`config.mk`:
```
export PLATFORM = ihp-sg13g2
export DESIGN_NAME = handshake_monitor
export DESIGN_NICKNAME = d
export VERILOG_FILES = /design/src/rtl/handshake_monitor_pkg.sv /design/src/rtl/handshake_monitor_ch.sv /design/src/rtl/handshake_monitor.sv
export SDC_FILE = /design/constraint.sdc
export NUM_CORES = 1
export LEC_CHECK = 0
export BUFFER_PORTS_ARGS = -buffer_cell sg13g2_buf_2
export CORE_ASPECT_RATIO = 1.1
export CORE_MARGIN = 30
export CORE_UTILIZATION = 40
export DETAILED_ROUTE_END_ITERATION = 7
export PLACE_DENSITY = 0.71
export SYNTH_ARGS = -nofsm -noshare
export SYNTH_HDL_FRONTEND = slang
export SYNTH_SLANG_ARGS = --single-unit
export TNS_END_PERCENT = 100
```
`constraint.sdc`:
```
create_clock -name CLK -period 2.86 [get_ports CLK]
set_clock_uncertainty 0.1 [all_clocks]
set_input_delay 0.572 -clock CLK [delete_from_list [all_inputs] [get_ports CLK]]
set_output_delay 0.572 -clock CLK [all_outputs]
set_load 0.05 [all_outputs]
```
`src/rtl/handshake_monitor_pkg.sv`:
```
// Shared types for the valid/ready handshake monitor: channel FSM states,
// error event codes and a width helper.
package handshake_monitor_pkg;

    typedef enum logic {
        IDLE  = 1'b0,
        STALL = 1'b1
    } state_t;

    // Prefixed so the literals never collide with the TIMEOUT parameter.
    typedef enum logic [1:0] {
        ERR_NONE    = 2'd0,
        ERR_DROP    = 2'd1,
        ERR_DATA    = 2'd2,
        ERR_TIMEOUT = 2'd3
    } err_code_t;

    function automatic int unsigned clog2_min1(input int unsigned n);
        return (n <= 2) ? 1 : $clog2(n);
    endfunction

endpackage

```
`src/rtl/handshake_monitor_ch.sv`:
```
// One monitored valid/ready channel: stall FSM, payload capture, stall timer,
// saturating transfer counter, sticky error flags and a per-cycle event code.
module handshake_monitor_ch
    import handshake_monitor_pkg::*;
#(
    parameter int unsigned DATA_W  = 8,
    parameter int unsigned CNT_W   = 16,
    parameter int unsigned TIMEOUT = 64
) (
    input  logic              CLK,
    input  logic              ASYNCRESETN,
    input  logic              enable,
    input  logic              clear,
    input  logic              valid,
    input  logic              ready,
    input  logic [DATA_W-1:0] data,
    output logic [CNT_W-1:0]  xfer_count,
    output logic              err_drop,
    output logic              err_data,
    output logic              err_timeout,
    output err_code_t         ev_code
);

    localparam int unsigned SC_W = $clog2(TIMEOUT + 1);
    localparam logic [SC_W-1:0] TO_LIM = SC_W'(TIMEOUT);

    state_t            state;
    state_t            state_nx;
    logic [DATA_W-1:0] cap;
    logic [SC_W-1:0]   stall_cnt;
    logic [SC_W-1:0]   stall_nx;
    logic              cap_load;
    logic              xfer;
    logic              ev_drop;
    logic              ev_data;
    logic              ev_to;

    always_comb begin
        state_nx = state;
        stall_nx = stall_cnt;
        cap_load = 1'b0;
        xfer     = 1'b0;
        ev_drop  = 1'b0;
        ev_data  = 1'b0;
        ev_to    = 1'b0;
        case (state)
            IDLE: begin
                if (valid) begin
                    if (ready) begin
                        xfer = 1'b1;
                    end else begin
                        state_nx = STALL;
                        cap_load = 1'b1;
                        stall_nx = SC_W'(1);
                    end
                end
            end
            STALL: begin
                if (!valid) begin
                    ev_drop  = 1'b1;
                    state_nx = IDLE;
                    stall_nx = '0;
                end else begin
                    ev_data = (data != cap);
                    if (ready) begin
                        xfer     = 1'b1;
                        state_nx = IDLE;
                        stall_nx = '0;
                    end else if (stall_cnt != TO_LIM) begin
                        // Saturation at TO_LIM makes the timeout fire once per stall.
                        stall_nx = stall_cnt + SC_W'(1);
                        ev_to    = (stall_cnt == TO_LIM - SC_W'(1));
                    end
                end
            end
            default: state_nx = IDLE;
        endcase
    end

    always_comb begin
        ev_code = ERR_NONE;
        if (enable && !clear) begin
            if (ev_drop)      ev_code = ERR_DROP;
            else if (ev_data) ev_code = ERR_DATA;
            else if (ev_to)   ev_code = ERR_TIMEOUT;
        end
    end

    always_ff @(posedge CLK or negedge ASYNCRESETN) begin
        if (!ASYNCRESETN) begin
            state       <= IDLE;
            stall_cnt   <= '0;
            cap         <= '0;
            xfer_count  <= '0;
            err_drop    <= 1'b0;
            err_data    <= 1'b0;
            err_timeout <= 1'b0;
        end else if (enable) begin
            state     <= state_nx;
            stall_cnt <= stall_nx;
            if (cap_load) cap <= data;
            if (clear) begin
                xfer_count  <= '0;
                err_drop    <= 1'b0;
                err_data    <= 1'b0;
                err_timeout <= 1'b0;
            end else begin
                if (xfer && xfer_count != '1) xfer_count <= xfer_count + CNT_W'(1);
                err_drop    <= err_drop    | ev_drop;
                err_data    <= err_data    | ev_data;
                err_timeout <= err_timeout | ev_to;
            end
        end
    end

endmodule

```
`src/rtl/handshake_monitor.sv`:
```
// Passive protocol checker for NUM_CH valid/ready channels with per-channel
// counters/flags and a lowest-channel-wins first-error record.
module handshake_monitor
    import handshake_monitor_pkg::*;
#(
    parameter int unsigned NUM_CH  = 4,
    parameter int unsigned DATA_W  = 8,
    parameter int unsigned CNT_W   = 16,
    parameter int unsigned TIMEOUT = 64,
    localparam int unsigned CH_W   = clog2_min1(NUM_CH)
) (
    input  logic                     CLK,
    input  logic                     ASYNCRESETN,
    input  logic                     enable,
    input  logic                     clear,
    input  logic [NUM_CH-1:0]        valid,
    input  logic [NUM_CH-1:0]        ready,
    input  logic [NUM_CH*DATA_W-1:0] data,
    output logic [NUM_CH*CNT_W-1:0]  xfer_count,
    output logic [NUM_CH-1:0]        err_drop,
    output logic [NUM_CH-1:0]        err_data,
    output logic [NUM_CH-1:0]        err_timeout,
    output logic                     any_error,
    output logic                     first_err_valid,
    output logic [CH_W-1:0]          first_err_ch,
    output logic [1:0]               first_err_code
);

    err_code_t       ev [NUM_CH];
    logic            win_hit;
    logic [CH_W-1:0] win_ch;
    err_code_t       win_code;

    for (genvar i = 0; i < NUM_CH; i++) begin : g_ch
        handshake_monitor_ch #(
            .DATA_W  (DATA_W),
            .CNT_W   (CNT_W),
            .TIMEOUT (TIMEOUT)
        ) u_ch (
            .CLK         (CLK),
            .ASYNCRESETN (ASYNCRESETN),
            .enable      (enable),
            .clear       (clear),
            .valid       (valid[i]),
            .ready       (ready[i]),
            .data        (data[i*DATA_W +: DATA_W]),
            .xfer_count  (xfer_count[i*CNT_W +: CNT_W]),
            .err_drop    (err_drop[i]),
            .err_data    (err_data[i]),
            .err_timeout (err_timeout[i]),
            .ev_code     (ev[i])
        );
    end

    always_comb begin
        win_hit  = 1'b0;
        win_ch   = '0;
        win_code = ERR_NONE;
        for (int unsigned i = 0; i < NUM_CH; i++) begin
            if (!win_hit && ev[i] != ERR_NONE) begin
                win_hit  = 1'b1;
                win_ch   = CH_W'(i);
                win_code = ev[i];
            end
        end
    end

    assign any_error = |{err_drop, err_data, err_timeout};

    always_ff @(posedge CLK or negedge ASYNCRESETN) begin
        if (!ASYNCRESETN) begin
            first_err_valid <= 1'b0;
            first_err_ch    <= '0;
            first_err_code  <= '0;
        end else if (enable) begin
            if (clear) begin
                first_err_valid <= 1'b0;
                first_err_ch    <= '0;
                first_err_code  <= '0;
            end else if (!first_err_valid && win_hit) begin
                first_err_valid <= 1'b1;
                first_err_ch    <= win_ch;
                first_err_code  <= win_code;
            end
        end
    end

endmodule

```
==> Word level (Yosys, flattened, before mapping) <==
Index checks and enable logic that the tools add are counted.
{ "totals": {"reg_bits": 145, "latchBits": 0, "ramBits": 0, "rom_bits": 0, "n_memories": 0} }
{ "op_classes": {"n_addsub": 8, "mul": 0, "div_mod_pow": 0, "n_lt_le_gt_ge": 0, "eq_ne": 28, "n_shift": 0, "muxes": 129, "bitwise": 16, "reduce_logical": 37} }
{ "op_table": {"columns": ["operator", "n"], "rows": [
  ["7-bit two-way mux", 20],
  ["16-bit two-way mux", 8],
  ["1-bit two-way mux", 71],
  ["16-bit by 1-bit adder with 16-bit output (second input constant)", 4],
  ["16-bit inequality test (second input constant)", 4],
  ["7-bit case mux with 2 select lines", 4],
  ["2-bit two-way mux", 26],
  ["8-bit inequality test", 4],
  ["7-bit by 1-bit adder with 7-bit output (second input constant)", 4],
  ["7-bit by 6-bit == test with 1-bit output (second input constant)", 4],
  ["7-bit inequality test (second input constant)", 4],
  ["2-bit AND reduction", 9],
  ["2-bit nonzero test", 9],
  ["2-bit inequality test (second input constant)", 8],
  ["4-bit inequality test (second input constant)", 4],
  ["4-bit AND reduction", 4],
  ["1-bit bitwise OR", 12],
  ["12-bit OR reduction", 1],
  ["1-bit logical AND", 9],
  ["1-bit logical NOT", 5],
  ["1-bit NOT", 4]
]} }

==> Depth between registers and ports, before layout <==
Gate-level depths: netlist (run 1).
{ "depth": {"ltp_word": 23, "depth_mapped": 11, "mapped_depth_nobuf": 8} }

==> Modules after synthesis <==
Synthesis (run 1) repeated with hierarchy kept, for this count alone.
{ "unflattened": {"cells_unflattened": 926, "area_unflattened_um2": 14836.3} }
{ "modules_own_cells": {"columns": ["module", "instances", "cells_each", "area_per_inst_um2"], "rows": [
  ["handshake_monitor_ch at g_ch[0].u_ch ...", 3, 221, 3547.2],
  ["handshake_monitor_ch at g_ch[3].u_ch", 1, 220, 3572.6],
  ["handshake_monitor", 1, 43, 622.3]
]} }

==> Worst setup path after synthesis (run 1) <==
No wires, ideal clock.
{ "synth_path": {"path_kind": "input-to-reg", "start": "input port data[4]", "end": "register first_err_ch[0]", "t_arrival_ps": 1635, "required_time_ps": 2637, "setup_slack_ps": 1002, "path_stages": 8, "cell_sequence": "xor2_1 nor4_2 nand3_1 o21ai_1 and2_1 nand3_1 a21oi_2 mux2_1"} }
{ "synth_via": {"elab_chain_cells": 20, "elab_cells_between_ends": 25} }
{ "synth_lines": {"columns": ["element", "line_no", "source"], "rows": [
  ["start, declared", "handshake_monitor.sv:18", "input logic [NUM_CH*DATA_W-1:0] data,"],
  ["8-bit inequality test *", "handshake_monitor_ch.sv:64", "ev_data = (data != cap);"],
  ["1-bit two-way mux *", "handshake_monitor_ch.sv:59", "if (!valid) begin"],
  ["1-bit two-way mux *", "handshake_monitor_ch.sv:46", "case (state)"],
  ["2-bit two-way mux *", "handshake_monitor_ch.sv:84", "else if (ev_data) ev_code = ERR_DATA;"],
  ["2-bit two-way mux *", "handshake_monitor_ch.sv:83", "if (ev_drop) ev_code = ERR_DROP;"],
  ["2-bit two-way mux *", "handshake_monitor_ch.sv:82", "if (enable && !clear) begin"],
  ["2-bit nonzero test *", "handshake_monitor.sv:60", "if (!win_hit && ev[i] != ERR_NONE) begin"],
  ["1-bit two-way mux *", "handshake_monitor.sv:60", null],
  ["[4 not listed]", null, null],
  ["1-bit logical AND", "handshake_monitor.sv:60", null],
  ["1-bit two-way mux", "handshake_monitor.sv:60", null],
  ["1-bit logical NOT", "handshake_monitor.sv:60", null],
  ["1-bit logical AND", "handshake_monitor.sv:60", null],
  ["1-bit two-way mux", "handshake_monitor.sv:60", null],
  ["1-bit logical AND", "handshake_monitor.sv:80", "end else if (!first_err_valid && win_hit) begin"],
  ["2-bit nonzero test (no source line)", null, null],
  ["2-bit AND reduction (no source line)", null, null],
  ["end signal, assigned", "handshake_monitor.sv:82", "first_err_ch <= win_ch;"],
  ["end, declared", "handshake_monitor.sv:25", "output logic [CH_W-1:0] first_err_ch,"]
]} }
Every way passes the cells marked *; elsewhere a longest branch is shown, timed or not. The select of a mux whose other input is x is not followed.
A chain may end at the register's enable or synchronous reset.

==> Final worst setup path (run 1) <==
{ "layout_path": {"start": "register g_ch[0].u_ch.err_timeout", "end": "output port any_error"} }
{ "layout_via": {"elab_chain_cells": 1} }
{ "layout_lines": {"columns": ["element", "line_no", "source"], "rows": [
  ["start, declared", "handshake_monitor_ch.sv:20", "output logic err_timeout,"],
  ["start signal, assigned", "handshake_monitor_ch.sv:111", "err_timeout <= err_timeout | ev_to;"],
  ["12-bit OR reduction", "handshake_monitor.sv:68", "assign any_error = |{err_drop, err_data, err_timeout};"],
  ["end, declared", "handshake_monitor.sv:23", "output logic any_error,"]
]} }
No other way between the ends.

==> results.sh, run 1 <==
export IMPL_outcome="complete, but fails checks"
export IMPL_violations="max-fanout violations"
export IMPL_area_delta_synth_final_pct=15.10
export IMPL_hold_path_class="reg -> reg"
export IMPL_dr_wl_metal4_um=731
export IMPL_tightest_slew_ps=557.0
export IMPL_die_area_um2=65340
export IMPL_num_vias=7253
export IMPL_synth_comb_area_leader="simple AND/OR/NAND/NOR gates"
export IMPL_fmaxAchievable_ghz=0.5440
export IMPL_synthSimpleGateAreaFrac_pct=22.55
export IMPL_postRouteAntennaNets=0
export IMPL_ys_ff_latch=145
export IMPL_die_height_um=265.1
export IMPL_io_pins=126
export IMPL_drt_iter0_markers=367
export IMPL_critPathLaunchType="flip-flop"
export IMPL_start_util_pct=40.35
export IMPL_r2r_end="g_ch[3].u_ch.xfer_count[12]$_DFFE_PN0P_"
export IMPL_antenna_found_initial=0
export IMPL_drv_fanout=1
export IMPL_layout_setup_ws_ps=1022
export IMPL_post_cts_resized=0
export IMPL_end_kind="primary output"
export IMPL_numPortBuffers=125
export IMPL_overflow=0
export IMPL_fin_crit_ps=1838
export IMPL_routabilityCongestion=0.5070
export IMPL_yosysWarnings=1
export IMPL_setup_worst_path_class="reg -> out"
export IMPL_power_density_nw_per_um2=353.7
export IMPL_metal3_wirelength_um=13090
export IMPL_viasPerCell=6.373
export IMPL_setup_violations=0
export IMPL_cts_path_max_buffers=3
export IMPL_min_from="g_ch[0].u_ch.xfer_count[14]$_DFFE_PN0P_"
export IMPL_n_fill_cell=2232
export IMPL_grt_max_degree=17
export IMPL_muxShareOfSynthArea_pct=6.404
export IMPL_leakagePower_nw=1374
export IMPL_wl_per_cell_um=28.59
export IMPL_slew_viol_final=0
export IMPL_root_buffer="buf_8"
export IMPL_syn_area_per_cell_um2=15.77
export IMPL_drt_first_pass_iters=4
export IMPL_grt_pass1_vias=7188
export IMPL_drcViolationCount=0
export IMPL_reg2reg_slack_ps=1110
export IMPL_synth_compound_area_share_pct=13.40
export IMPL_hold_path_end="g_ch[0].u_ch.xfer_count[14]$_DFFE_PN0P_"
export IMPL_hold_depth=2
export IMPL_cp_arrival_ps=1170
export IMPL_clock_sinks=145
export IMPL_ys_seq_area_share_pct=46.43
export IMPL_dpl_worst_slack_ps=702.4
export IMPL_hpwl_um=25240
export IMPL_required_ps=2190
export IMPL_synth_flop_cell="dfrbpq_1"
export IMPL_rsz0062_at_grt="false"
export IMPL_rows=54
export IMPL_n_tap_cell=0
export IMPL_h_tree_depth=5
export IMPL_synth_nets=1014
export IMPL_regToRegStartpoint="g_ch[3].u_ch.xfer_count[2]$_DFFE_PN0P_"
export IMPL_nNetsFinal=1169
export IMPL_cts_setup_buffers=0
export IMPL_worst_r2r_path_depth=8
export IMPL_grt_use_total_pct=6.496
export IMPL_postCtsHoldBufs=0
export IMPL_yosysUniqueCellTypes=36
export IMPL_fin_setup_tns_ps=0
export IMPL_post_route_period_util_pct=64.28
export IMPL_clk_pin_slew_worst_paths_ps=30
export IMPL_totalWireLength_um=32530
export IMPL_hold_viol=0
export IMPL_wl_metal2_um=18700
export IMPL_cts_made_buffers=49
export IMPL_cap_violations=0
export IMPL_netlist_area_um2=15300
export IMPL_syn_inst=970
export IMPL_max_vdd_ir_drop_uv=6878
export IMPL_diodes=0
export IMPL_relSlewSlack_pct=77.78
export IMPL_crit_fanout=3
export IMPL_dieWidth_um=246.5
export IMPL_synthXorXnorAreaFrac_pct=3.036
export IMPL_core_um2=37920
export IMPL_cts_tree="done"
export IMPL_drive_above_1_share_pct=16.96
export IMPL_clock_latency_ps=380
export IMPL_grt_pass1_wl_um=49490
==> logic make-up (layout without fill, tap and decap cells) <==
logic type / after synthesis / after routing
XOR/XNOR: 32 / 32
AO/OA/AOI/OAI: 214 / 214
AND/OR/NAND/NOR: 372 / 372
flip-flops: 145 / 145
multiplexers: 54 / 54
buffers and inverters: 153 / 321
==> cell type report <==
type | count | area, µm² | area share (%)
clock buffer | 49 | 1504 | 8.542
timing repair buffer | 193 | 1628 | 9.243
sequential | 145 | 7103 | 40.34
multi-input combinational | 672 | 6944 | 39.43
clock inverter | 15 | 81.65 | 0.4637
inverter | 64 | 348.4 | 1.978
==> Yosys cell counts (all sizes together) (27+ instances only) <==
master  number  area share [%]
a21oi       63             3.9
buf         89             5.9
dfrbpq     145              46
inv         64             2.3
mux2        54             6.4
nand2       97             4.6
nand3       37             2.2
nand4       27             1.9
nor2        53             2.6
nor3        29             1.9
o21ai      122             7.2
xor2        32             3.0
==> cell usage in the layout (no fill, tap or decap), types with 4 or more instances in the layout <==
cell type	Yosys	layout
a21o_1	19	19
a21oi_1	59	59
a21oi_2	4	4
a22oi_1	10	10
and2_1	18	18
and3_1	8	8
and4_1	16	16
buf_1	49	68
buf_16	1	16
buf_2	25	125
buf_8	8	33
dfrbpq_1	145	145
inv_1	64	79
mux2_1	54	54
nand2_1	96	96
nand2b_1	21	21
nand3_1	37	37
nand3b_1	10	10
nand4_1	27	27
nor2_1	51	51
nor2b_1	21	21
nor3_1	26	26
nor4_1	18	18
nor4_2	4	4
o21ai_1	122	122
or2_1	6	6
xor2_1	32	32
==> per-layer routing <==
| layer | up-vias | part of all wire [%] | GRT usage [%] |
|---|---|---|---|
| Metal5 | - | 0.055 | 0 |
| Metal4 | 4 | 2.2 | 0 |
| Metal2 | 3339 | 57 | 17.71 |
| Metal1 | 3758 | - | - |
| Metal3 | 152 | 40 | 9.257 |
==> stage by stage <==
| stage | instance area [µm²] | hold WS (ps) | util (%) | power, W | instances |
|---|---|---|---|---|---|
| 4_1_cts | 17610 | 201.0 | 46.44 | 0.006263 | 1138 |
| 3_5_place_dp | 16020 | 192.5 | 42.26 | 0.003838 | 1074 |
| 5_1_grt | 17610 | 183.7 | 46.44 | 0.006450 | 1138 |
| 2_1_floorplan | 15300 | 170.2 | - | 0.003639 | 970 |
| 6_report | 17610 | 204.6 | 46.44 | 0.006228 | 1138 |
| 3_3_place_gp | 16020 | 190.6 | 42.26 | 0.003822 | 1074 |
==> state kept, by name (all words and copies together) (netlist names) <==
signal,cells
g_ch.u_ch.xfer_count,64
g_ch.u_ch.cap,32
g_ch.u_ch.stall_cnt,28
g_ch.u_ch.err_data,4
g_ch.u_ch.err_drop,4
g_ch.u_ch.err_timeout,4
g_ch.u_ch.state,4
first_err_ch,2
first_err_code,2
first_err_valid,1
==> report_power, final <==
| group | switching (W) | internal (W) |
|---|---|---|
| clock network | 0.000741 | 0.00167 |
| logic | 0.000419 | 0.000258 |
| registers | 0.000121 | 0.00301 |
==> worst max-delay path by stage <==
stage,startpoint,to
finish,g_ch[0].u_ch.err_timeout$_DFFE_PN0P_,any_error
global route,g_ch[2].u_ch.xfer_count[0]$_DFFE_PN0P_,g_ch[2].u_ch.xfer_count[13]$_DFFE_PN0P_
CTS,g_ch[0].u_ch.err_timeout$_DFFE_PN0P_,any_error
detailed placement,valid[1],g_ch[1].u_ch.xfer_count[13]$_DFFE_PN0P_
global placement,data[20],first_err_ch[1]$_DFFE_PN0P_
floorplan,data[4],first_err_ch[0]$_DFFE_PN0P_
==> critical path, stage by stage, from the launching register on <==
cell and delay, ps:
dfrbpq_1 200, nor4_1 290, nand3_1 120, buf_2 170
Note: power is estimated with default switching activity, not from simulation.
==> run 2: changes to the inputs <==
==> constraint.sdc (replaced) <==
create_clock -name CLK -period 1.8 [get_ports CLK]
set_clock_uncertainty 0.1 [all_clocks]
set_input_delay 0.36 -clock CLK [delete_from_list [all_inputs] [get_ports CLK]]
set_output_delay 0.36 -clock CLK [all_outputs]
set_load 0.05 [all_outputs]
==> results.sh, run 2 (synthesized netlist as in run 1, its figures left out) <==
export IMPL_reg_largest_list="g_ch.u_ch.xfer_count x64, g_ch.u_ch.cap x32, g_ch.u_ch.stall_cnt x28"
export IMPL_viasPerCell=6.295
export IMPL_pwr_share_seq_pct=50.2
export IMPL_overflow=0
export IMPL_grt_pass1_vias=7420
export IMPL_hold_depth=2
export IMPL_drt_iter0_markers=436
export IMPL_start_util_pct=40.35
export IMPL_worst_r2r_path_depth=9
export IMPL_leakagePower_nw=1340
export IMPL_drt_first_pass_iters=4
export IMPL_max_stage_delay_ps=240
export IMPL_area_delta_synth_final_pct=17.78
export IMPL_cts_setup_buffers=0
export IMPL_final_cell_mix="dfrbpq_1 (145), buf_2 (135), o21ai_1 (122)"
export IMPL_cts_path_max_buffers=3
export IMPL_cts_tree="done"
export IMPL_h_tree_depth=5
export IMPL_fin_crit_ps=1634
export IMPL_reg2reg_slack_ps=170
export IMPL_postCtsHoldBufs=0
export IMPL_core_um2=37920
export IMPL_crit_chain="and3_2 > nand4_1 > nor2b_1 > nand3_1 > buf_4 > buf_1 > or4_1 > a21oi_1 > a21o_1"
export IMPL_post_cts_resized=0
export IMPL_drive_above_1_share_pct=17.13
export IMPL_totalWireLength_um=32790
export IMPL_fmaxAchievable_ghz=0.6120
export IMPL_dr_wl_metal4_um=1181
export IMPL_n_fill_cell=2269
export IMPL_hpwl_um=25600
export IMPL_power_density_nw_per_um2=549.7
export IMPL_diodes=0
export IMPL_routabilityCongestion=0.5125
export IMPL_postRouteAntennaNets=0
export IMPL_numPortBuffers=125
export IMPL_p_int_w=0.007876
export IMPL_root_buffer="buf_8"
export IMPL_end_kind="flip-flop"
export IMPL_io_pins=126
export IMPL_setup_worst_path_class="reg -> reg"
export IMPL_fin_cells=1191
export IMPL_layout_commonest_cell="dfrbpq_1"
export IMPL_metal3_wirelength_um=13630
export IMPL_rsz0062_at_grt="false"
export IMPL_cap_violations=0
export IMPL_required_ps=1960
export IMPL_hold_ws_ps=93.27
export IMPL_slowest_stage="nand4_1"
export IMPL_num_vias=7497
export IMPL_cp_arrival_ps=1790
export IMPL_fin_setup_tns_ps=0
export IMPL_largest_register_ffs=64
export IMPL_post_route_period_util_pct=90.78
export IMPL_largest_register="g_ch.u_ch.xfer_count"
export IMPL_drv_fanout=1
export IMPL_outcome="complete, but fails checks"
export IMPL_critPathBufInv=2
export IMPL_p_comb_share_pct=11.3
export IMPL_violations="max-fanout violations"
export IMPL_drcViolationCount=0
export IMPL_wl_per_cell_um=27.53
export IMPL_netSwitchingFraction_pct=20.47
export IMPL_cpLargestDelayFamily="simple AND/OR/NAND/NOR gates"
export IMPL_tightest_slew_ps=469.9
export IMPL_cp_depth=9
export IMPL_die_height_um=265.1
export IMPL_dieWidth_um=246.5
export IMPL_n_tap_cell=0
export IMPL_nNetsFinal=1222
export IMPL_wl_metal2_um=17960
export IMPL_die_area_um2=65340
export IMPL_grt_max_degree=17
export IMPL_rows=54
export IMPL_slew_viol_final=0
export IMPL_antenna_found_initial=0
export IMPL_critPathLaunchType="flip-flop"
export IMPL_p_clk_share_pct=38.6
export IMPL_final_util_pct=47.52
export IMPL_grt_pass1_wl_um=50490
export IMPL_relSlewSlack_pct=81.26
export IMPL_clk_pin_slew_worst_paths_ps=30
export IMPL_clock_latency_ps=370
export IMPL_p_sw_w=0.002028
export IMPL_cts_made_buffers=49
export IMPL_max_vdd_ir_drop_uv=6332
export IMPL_grt_use_total_pct=6.653
export IMPL_clock_sinks=145
export IMPL_hold_viol=0
export IMPL_dp_cells=1126
export IMPL_hold_path_class="in -> reg"
export IMPL_setup_violations=0
export IMPL_crit_fanout=6
[run 2: per-stage QoR]
stage / setup slack [ps] / power [W] / instance area [µm²]
floorplan: 62.90 / 0.005782 / 15300
global placement: 6.970 / 0.006103 / 16410
detailed placement: -36.87 / 0.006125 / 16420
CTS: 141.0 / 0.009972 / 18000
global route: 7.361 / 0.01026 / 18020
finish: 166.0 / 0.009905 / 18020
[run 2: layer usage]
| metal | part of all wire, % | global-route usage, % |
|---|---|---|
| Metal2 | 55 | 17.37 |
| Metal3 | 42 | 9.930 |
| Metal4 | 3.6 | 0.1873 |
| Metal5 | 0.073 | 0 |
[run 2: worst paths after layout]
check / start / end
setup / recovery: g_ch[2].u_ch.xfer_count[0]$_DFFE_PN0P_ / g_ch[2].u_ch.xfer_count[10]$_DFFE_PN0P_
hold / removal: data[3] / g_ch[0].u_ch.cap[3]$_DFFE_PN0P_
setup reg to reg: g_ch[2].u_ch.xfer_count[0]$_DFFE_PN0P_ / g_ch[2].u_ch.xfer_count[10]$_DFFE_PN0P_
hold reg to reg: g_ch[0].u_ch.xfer_count[14]$_DFFE_PN0P_ / g_ch[0].u_ch.xfer_count[14]$_DFFE_PN0P_
max in group asynchronous: ASYNCRESETN / g_ch[1].u_ch.cap[5]$_DFFE_PN0P_
min in group asynchronous: ASYNCRESETN / g_ch[2].u_ch.stall_cnt[1]$_DFFE_PN0P_
[run 2: power by group through the flow]
| stage | Sequential, W | Clock [W] | Combinational [W] |
|---|---|---|---|
| finish | 0.00497 | 0.00382 | 0.00112 |
| global route | 0.00500 | 0.00404 | 0.00122 |
| CTS | 0.00497 | 0.00387 | 0.00113 |
| detailed placement | 0.00500 | 0 | 0.00112 |
| global placement | 0.00500 | 0 | 0.00111 |
| floorplan | 0.00513 | 0 | 0.000653 |
[run 2: final cells by class]
class	instances	area [µm²]	share of cell area [%]
Sequential cell	145	7103	39.42
Multi-Input combinational cell	672	6944	38.54
Timing Repair Buffer	246	2038	11.31
Clock buffer	49	1504	8.348
Inverter	64	348.4	1.933
Clock inverter	15	81.65	0.4531
[run 2: worst reg2reg max path: stages, from the launching register on]
cell and delay, ps:
dfrbpq_1 220, and3_2 190, nand4_1 240, nor2b_1 150, nand3_1 110, buf_4 100, buf_1 90, or4_1 160
a21oi_1 80, a21o_1 90
==> run 3: changes to the inputs <==
--- a/config.mk
+++ b/config.mk
@@ -8,9 +8,9 @@
 export BUFFER_PORTS_ARGS = -buffer_cell sg13g2_buf_2
 export CORE_ASPECT_RATIO = 1.1
 export CORE_MARGIN = 30
-export CORE_UTILIZATION = 40
+export CORE_UTILIZATION = 58
 export DETAILED_ROUTE_END_ITERATION = 7
-export PLACE_DENSITY = 0.71
+export PLACE_DENSITY = 0.93
 export SYNTH_ARGS = -nofsm -noshare
 export SYNTH_HDL_FRONTEND = slang
 export SYNTH_SLANG_ARGS = --single-unit
==> results.sh, run 3 (synthesized netlist as in run 1, its figures left out) <==
export IMPL_violations="max-fanout violations"
export IMPL_layout_setup_ws_ps=92.73
export IMPL_postRouteAntennaNets=0
export IMPL_grt_pass1_wl_um=50710
export IMPL_leakagePower_nw=662.6
export IMPL_antenna_found_initial=0
export IMPL_critPathLaunchType="flip-flop"
export IMPL_totalWireLength_um=33110
export IMPL_layout_commonest_cell="dfrbpq_1"
export IMPL_hold_path_class="in -> reg"
export IMPL_viasPerCell=6.580
export IMPL_tightest_slew_ps=340.9
export IMPL_num_vias=7777
export IMPL_slew_viol_final=0
export IMPL_fin_setup_tns_ps=0
export IMPL_dieWidth_um=214.9
export IMPL_h_tree_depth=5
export IMPL_largest_register_ffs=64
export IMPL_rows=45
export IMPL_cp_common_cell="nand3_1"
export IMPL_p_int_w=0.007879
export IMPL_rsz0062_at_grt="false"
export IMPL_drv_fanout=1
export IMPL_numPortBuffers=125
export IMPL_required_ps=1950
export IMPL_end_kind="flip-flop"
export IMPL_io_pins=126
export IMPL_hold_viol=0
export IMPL_cpLargestDelayFamily="simple AND/OR/NAND/NOR gates"
export IMPL_slowest_stage="o21ai_1"
export IMPL_setup_worst_path_class="reg -> reg"
export IMPL_reg_largest_list="g_ch.u_ch.xfer_count x64, g_ch.u_ch.cap x32, g_ch.u_ch.stall_cnt x28"
export IMPL_critPathBufInv=0
export IMPL_start_util_pct=58.19
export IMPL_root_buffer="buf_8"
export IMPL_fin_crit_ps=1707
export IMPL_p_comb_share_pct=11.4
export IMPL_hpwl_um=25020
export IMPL_cp_arrival_ps=1850
export IMPL_max_vdd_ir_drop_uv=13370
export IMPL_die_height_um=230.3
export IMPL_relSlewSlack_pct=86.40
export IMPL_die_area_um2=49490
export IMPL_hold_ws_ps=97.41
export IMPL_routabilityCongestion=0.5189
export IMPL_wl_per_cell_um=28.01
export IMPL_clk_pin_slew_worst_paths_ps=20
export IMPL_p_clk_share_pct=38.4
export IMPL_drt_iter0_markers=486
export IMPL_post_route_period_util_pct=94.85
export IMPL_fmaxAchievable_ghz=0.5857
export IMPL_cts_tree="done"
export IMPL_core_um2=26290
export IMPL_pwr_share_seq_pct=50.2
export IMPL_n_fill_cell=1144
export IMPL_drcViolationCount=0
export IMPL_power_density_nw_per_um2=551.7
export IMPL_cts_path_max_buffers=3
export IMPL_netSwitchingFraction_pct=20.61
export IMPL_n_tap_cell=0
export IMPL_max_stage_delay_ps=210
export IMPL_p_sw_w=0.002046
export IMPL_grt_pass1_vias=7500
export IMPL_clock_sinks=145
export IMPL_final_cell_mix="dfrbpq_1 (145), buf_2 (133), o21ai_1 (122)"
export IMPL_postCtsHoldBufs=0
export IMPL_crit_fanout=4
export IMPL_clock_latency_ps=370
export IMPL_area_delta_synth_final_pct=17.60
export IMPL_outcome="complete, but fails checks"
export IMPL_dpl_worst_slack_ps=-101.8
export IMPL_drt_first_pass_iters=5
export IMPL_nNetsFinal=1213
export IMPL_overflow=0
export IMPL_grt_max_degree=17
export IMPL_reg2reg_slack_ps=90
export IMPL_diodes=0
export IMPL_final_util_pct=68.43
export IMPL_cap_violations=0
export IMPL_setup_violations=0
export IMPL_drive_above_1_share_pct=17.34
export IMPL_largest_register="g_ch.u_ch.xfer_count"
export IMPL_cts_made_buffers=49
export IMPL_crit_chain="xor2_1 > nor4_2 > nand3_1 > o21ai_1 > and2_1 > nand3_1 > a21oi_2 > mux2_1"
export IMPL_grt_use_total_pct=8.840
-- run 3: changes by cell type in the layout (fill, tap and decap cells not counted) --
cell | previous run | this run
and3_1 | 8 | 7
and3_2 | 3 | 4
buf_1 | 110 | 101
buf_2 | 135 | 133
buf_4 | 1 | 0
buf_8 | 33 | 36
-- run 3: routing by layer --
layer	wire, µm	track usage [%]	share of wire, %
Metal5	12	0	0.036
Metal4	2503	0.4035	7.6
Metal3	13010	12.33	39
Metal2	17590	23.98	53
-- run 3: power groups by stage --
stage | Clock (W) | Sequential (W) | Combinational [W]
6_report | 0.00381 | 0.00498 | 0.00113
5_1_grt | 0.00398 | 0.00501 | 0.00123
4_1_cts | 0.00384 | 0.00498 | 0.00114
3_5_place_dp | 0 | 0.00501 | 0.00112
3_3_place_gp | 0 | 0.00499 | 0.00109
2_1_floorplan | 0 | 0.00513 | 0.000653
-- run 3: per-stage QoR --
stage          power (W)  cells  instance area, µm²
2_1_floorplan   0.005782    970               15300
3_3_place_gp    0.006078   1113               16370
3_5_place_dp    0.006126   1113               16370
4_1_cts         0.009949   1177               17950
5_1_grt          0.01021   1182               17990
6_report        0.009925   1182               17990
-- run 3: what timing repair did --
action	in CTS	in global routing
setup endpoints to repair	0	13
setup buffers	0	5
gates resized for setup	0	1
endpoints found under the hold margin	0	0
-- run 3: path summary, 6_finish.rpt --
| path | end | startpoint | cells after the start |
|---|---|---|---|
| min in group asynchronous | g_ch[1].u_ch.xfer_count[7]$_DFFE_PN0P_ | ASYNCRESETN | 2 |
| worst max register to register | first_err_code[0]$_DFFE_PN0P_ | g_ch[0].u_ch.cap[6]$_DFFE_PN0P_ | 8 |
| max in group asynchronous | g_ch[0].u_ch.cap[0]$_DFFE_PN0P_ | ASYNCRESETN | 3 |
| worst max-delay path | first_err_code[0]$_DFFE_PN0P_ | g_ch[0].u_ch.cap[6]$_DFFE_PN0P_ | 8 |
| worst min-delay path | g_ch[0].u_ch.cap[2]$_DFFE_PN0P_ | data[2] | 2 |
| worst min register to register | g_ch[0].u_ch.xfer_count[5]$_DFFE_PN0P_ | g_ch[0].u_ch.xfer_count[5]$_DFFE_PN0P_ | 2 |
-- run 3: final cells by class --
class / count / area [µm²] / area share, %
Sequential cell: 145 / 7103 / 39.48
Multi-Input combinational cell: 672 / 6944 / 38.59
Timing Repair Buffer: 237 / 2010 / 11.17
Clock buffer: 49 / 1504 / 8.360
Inverter: 64 / 348.4 / 1.936
Clock inverter: 15 / 81.65 / 0.4538
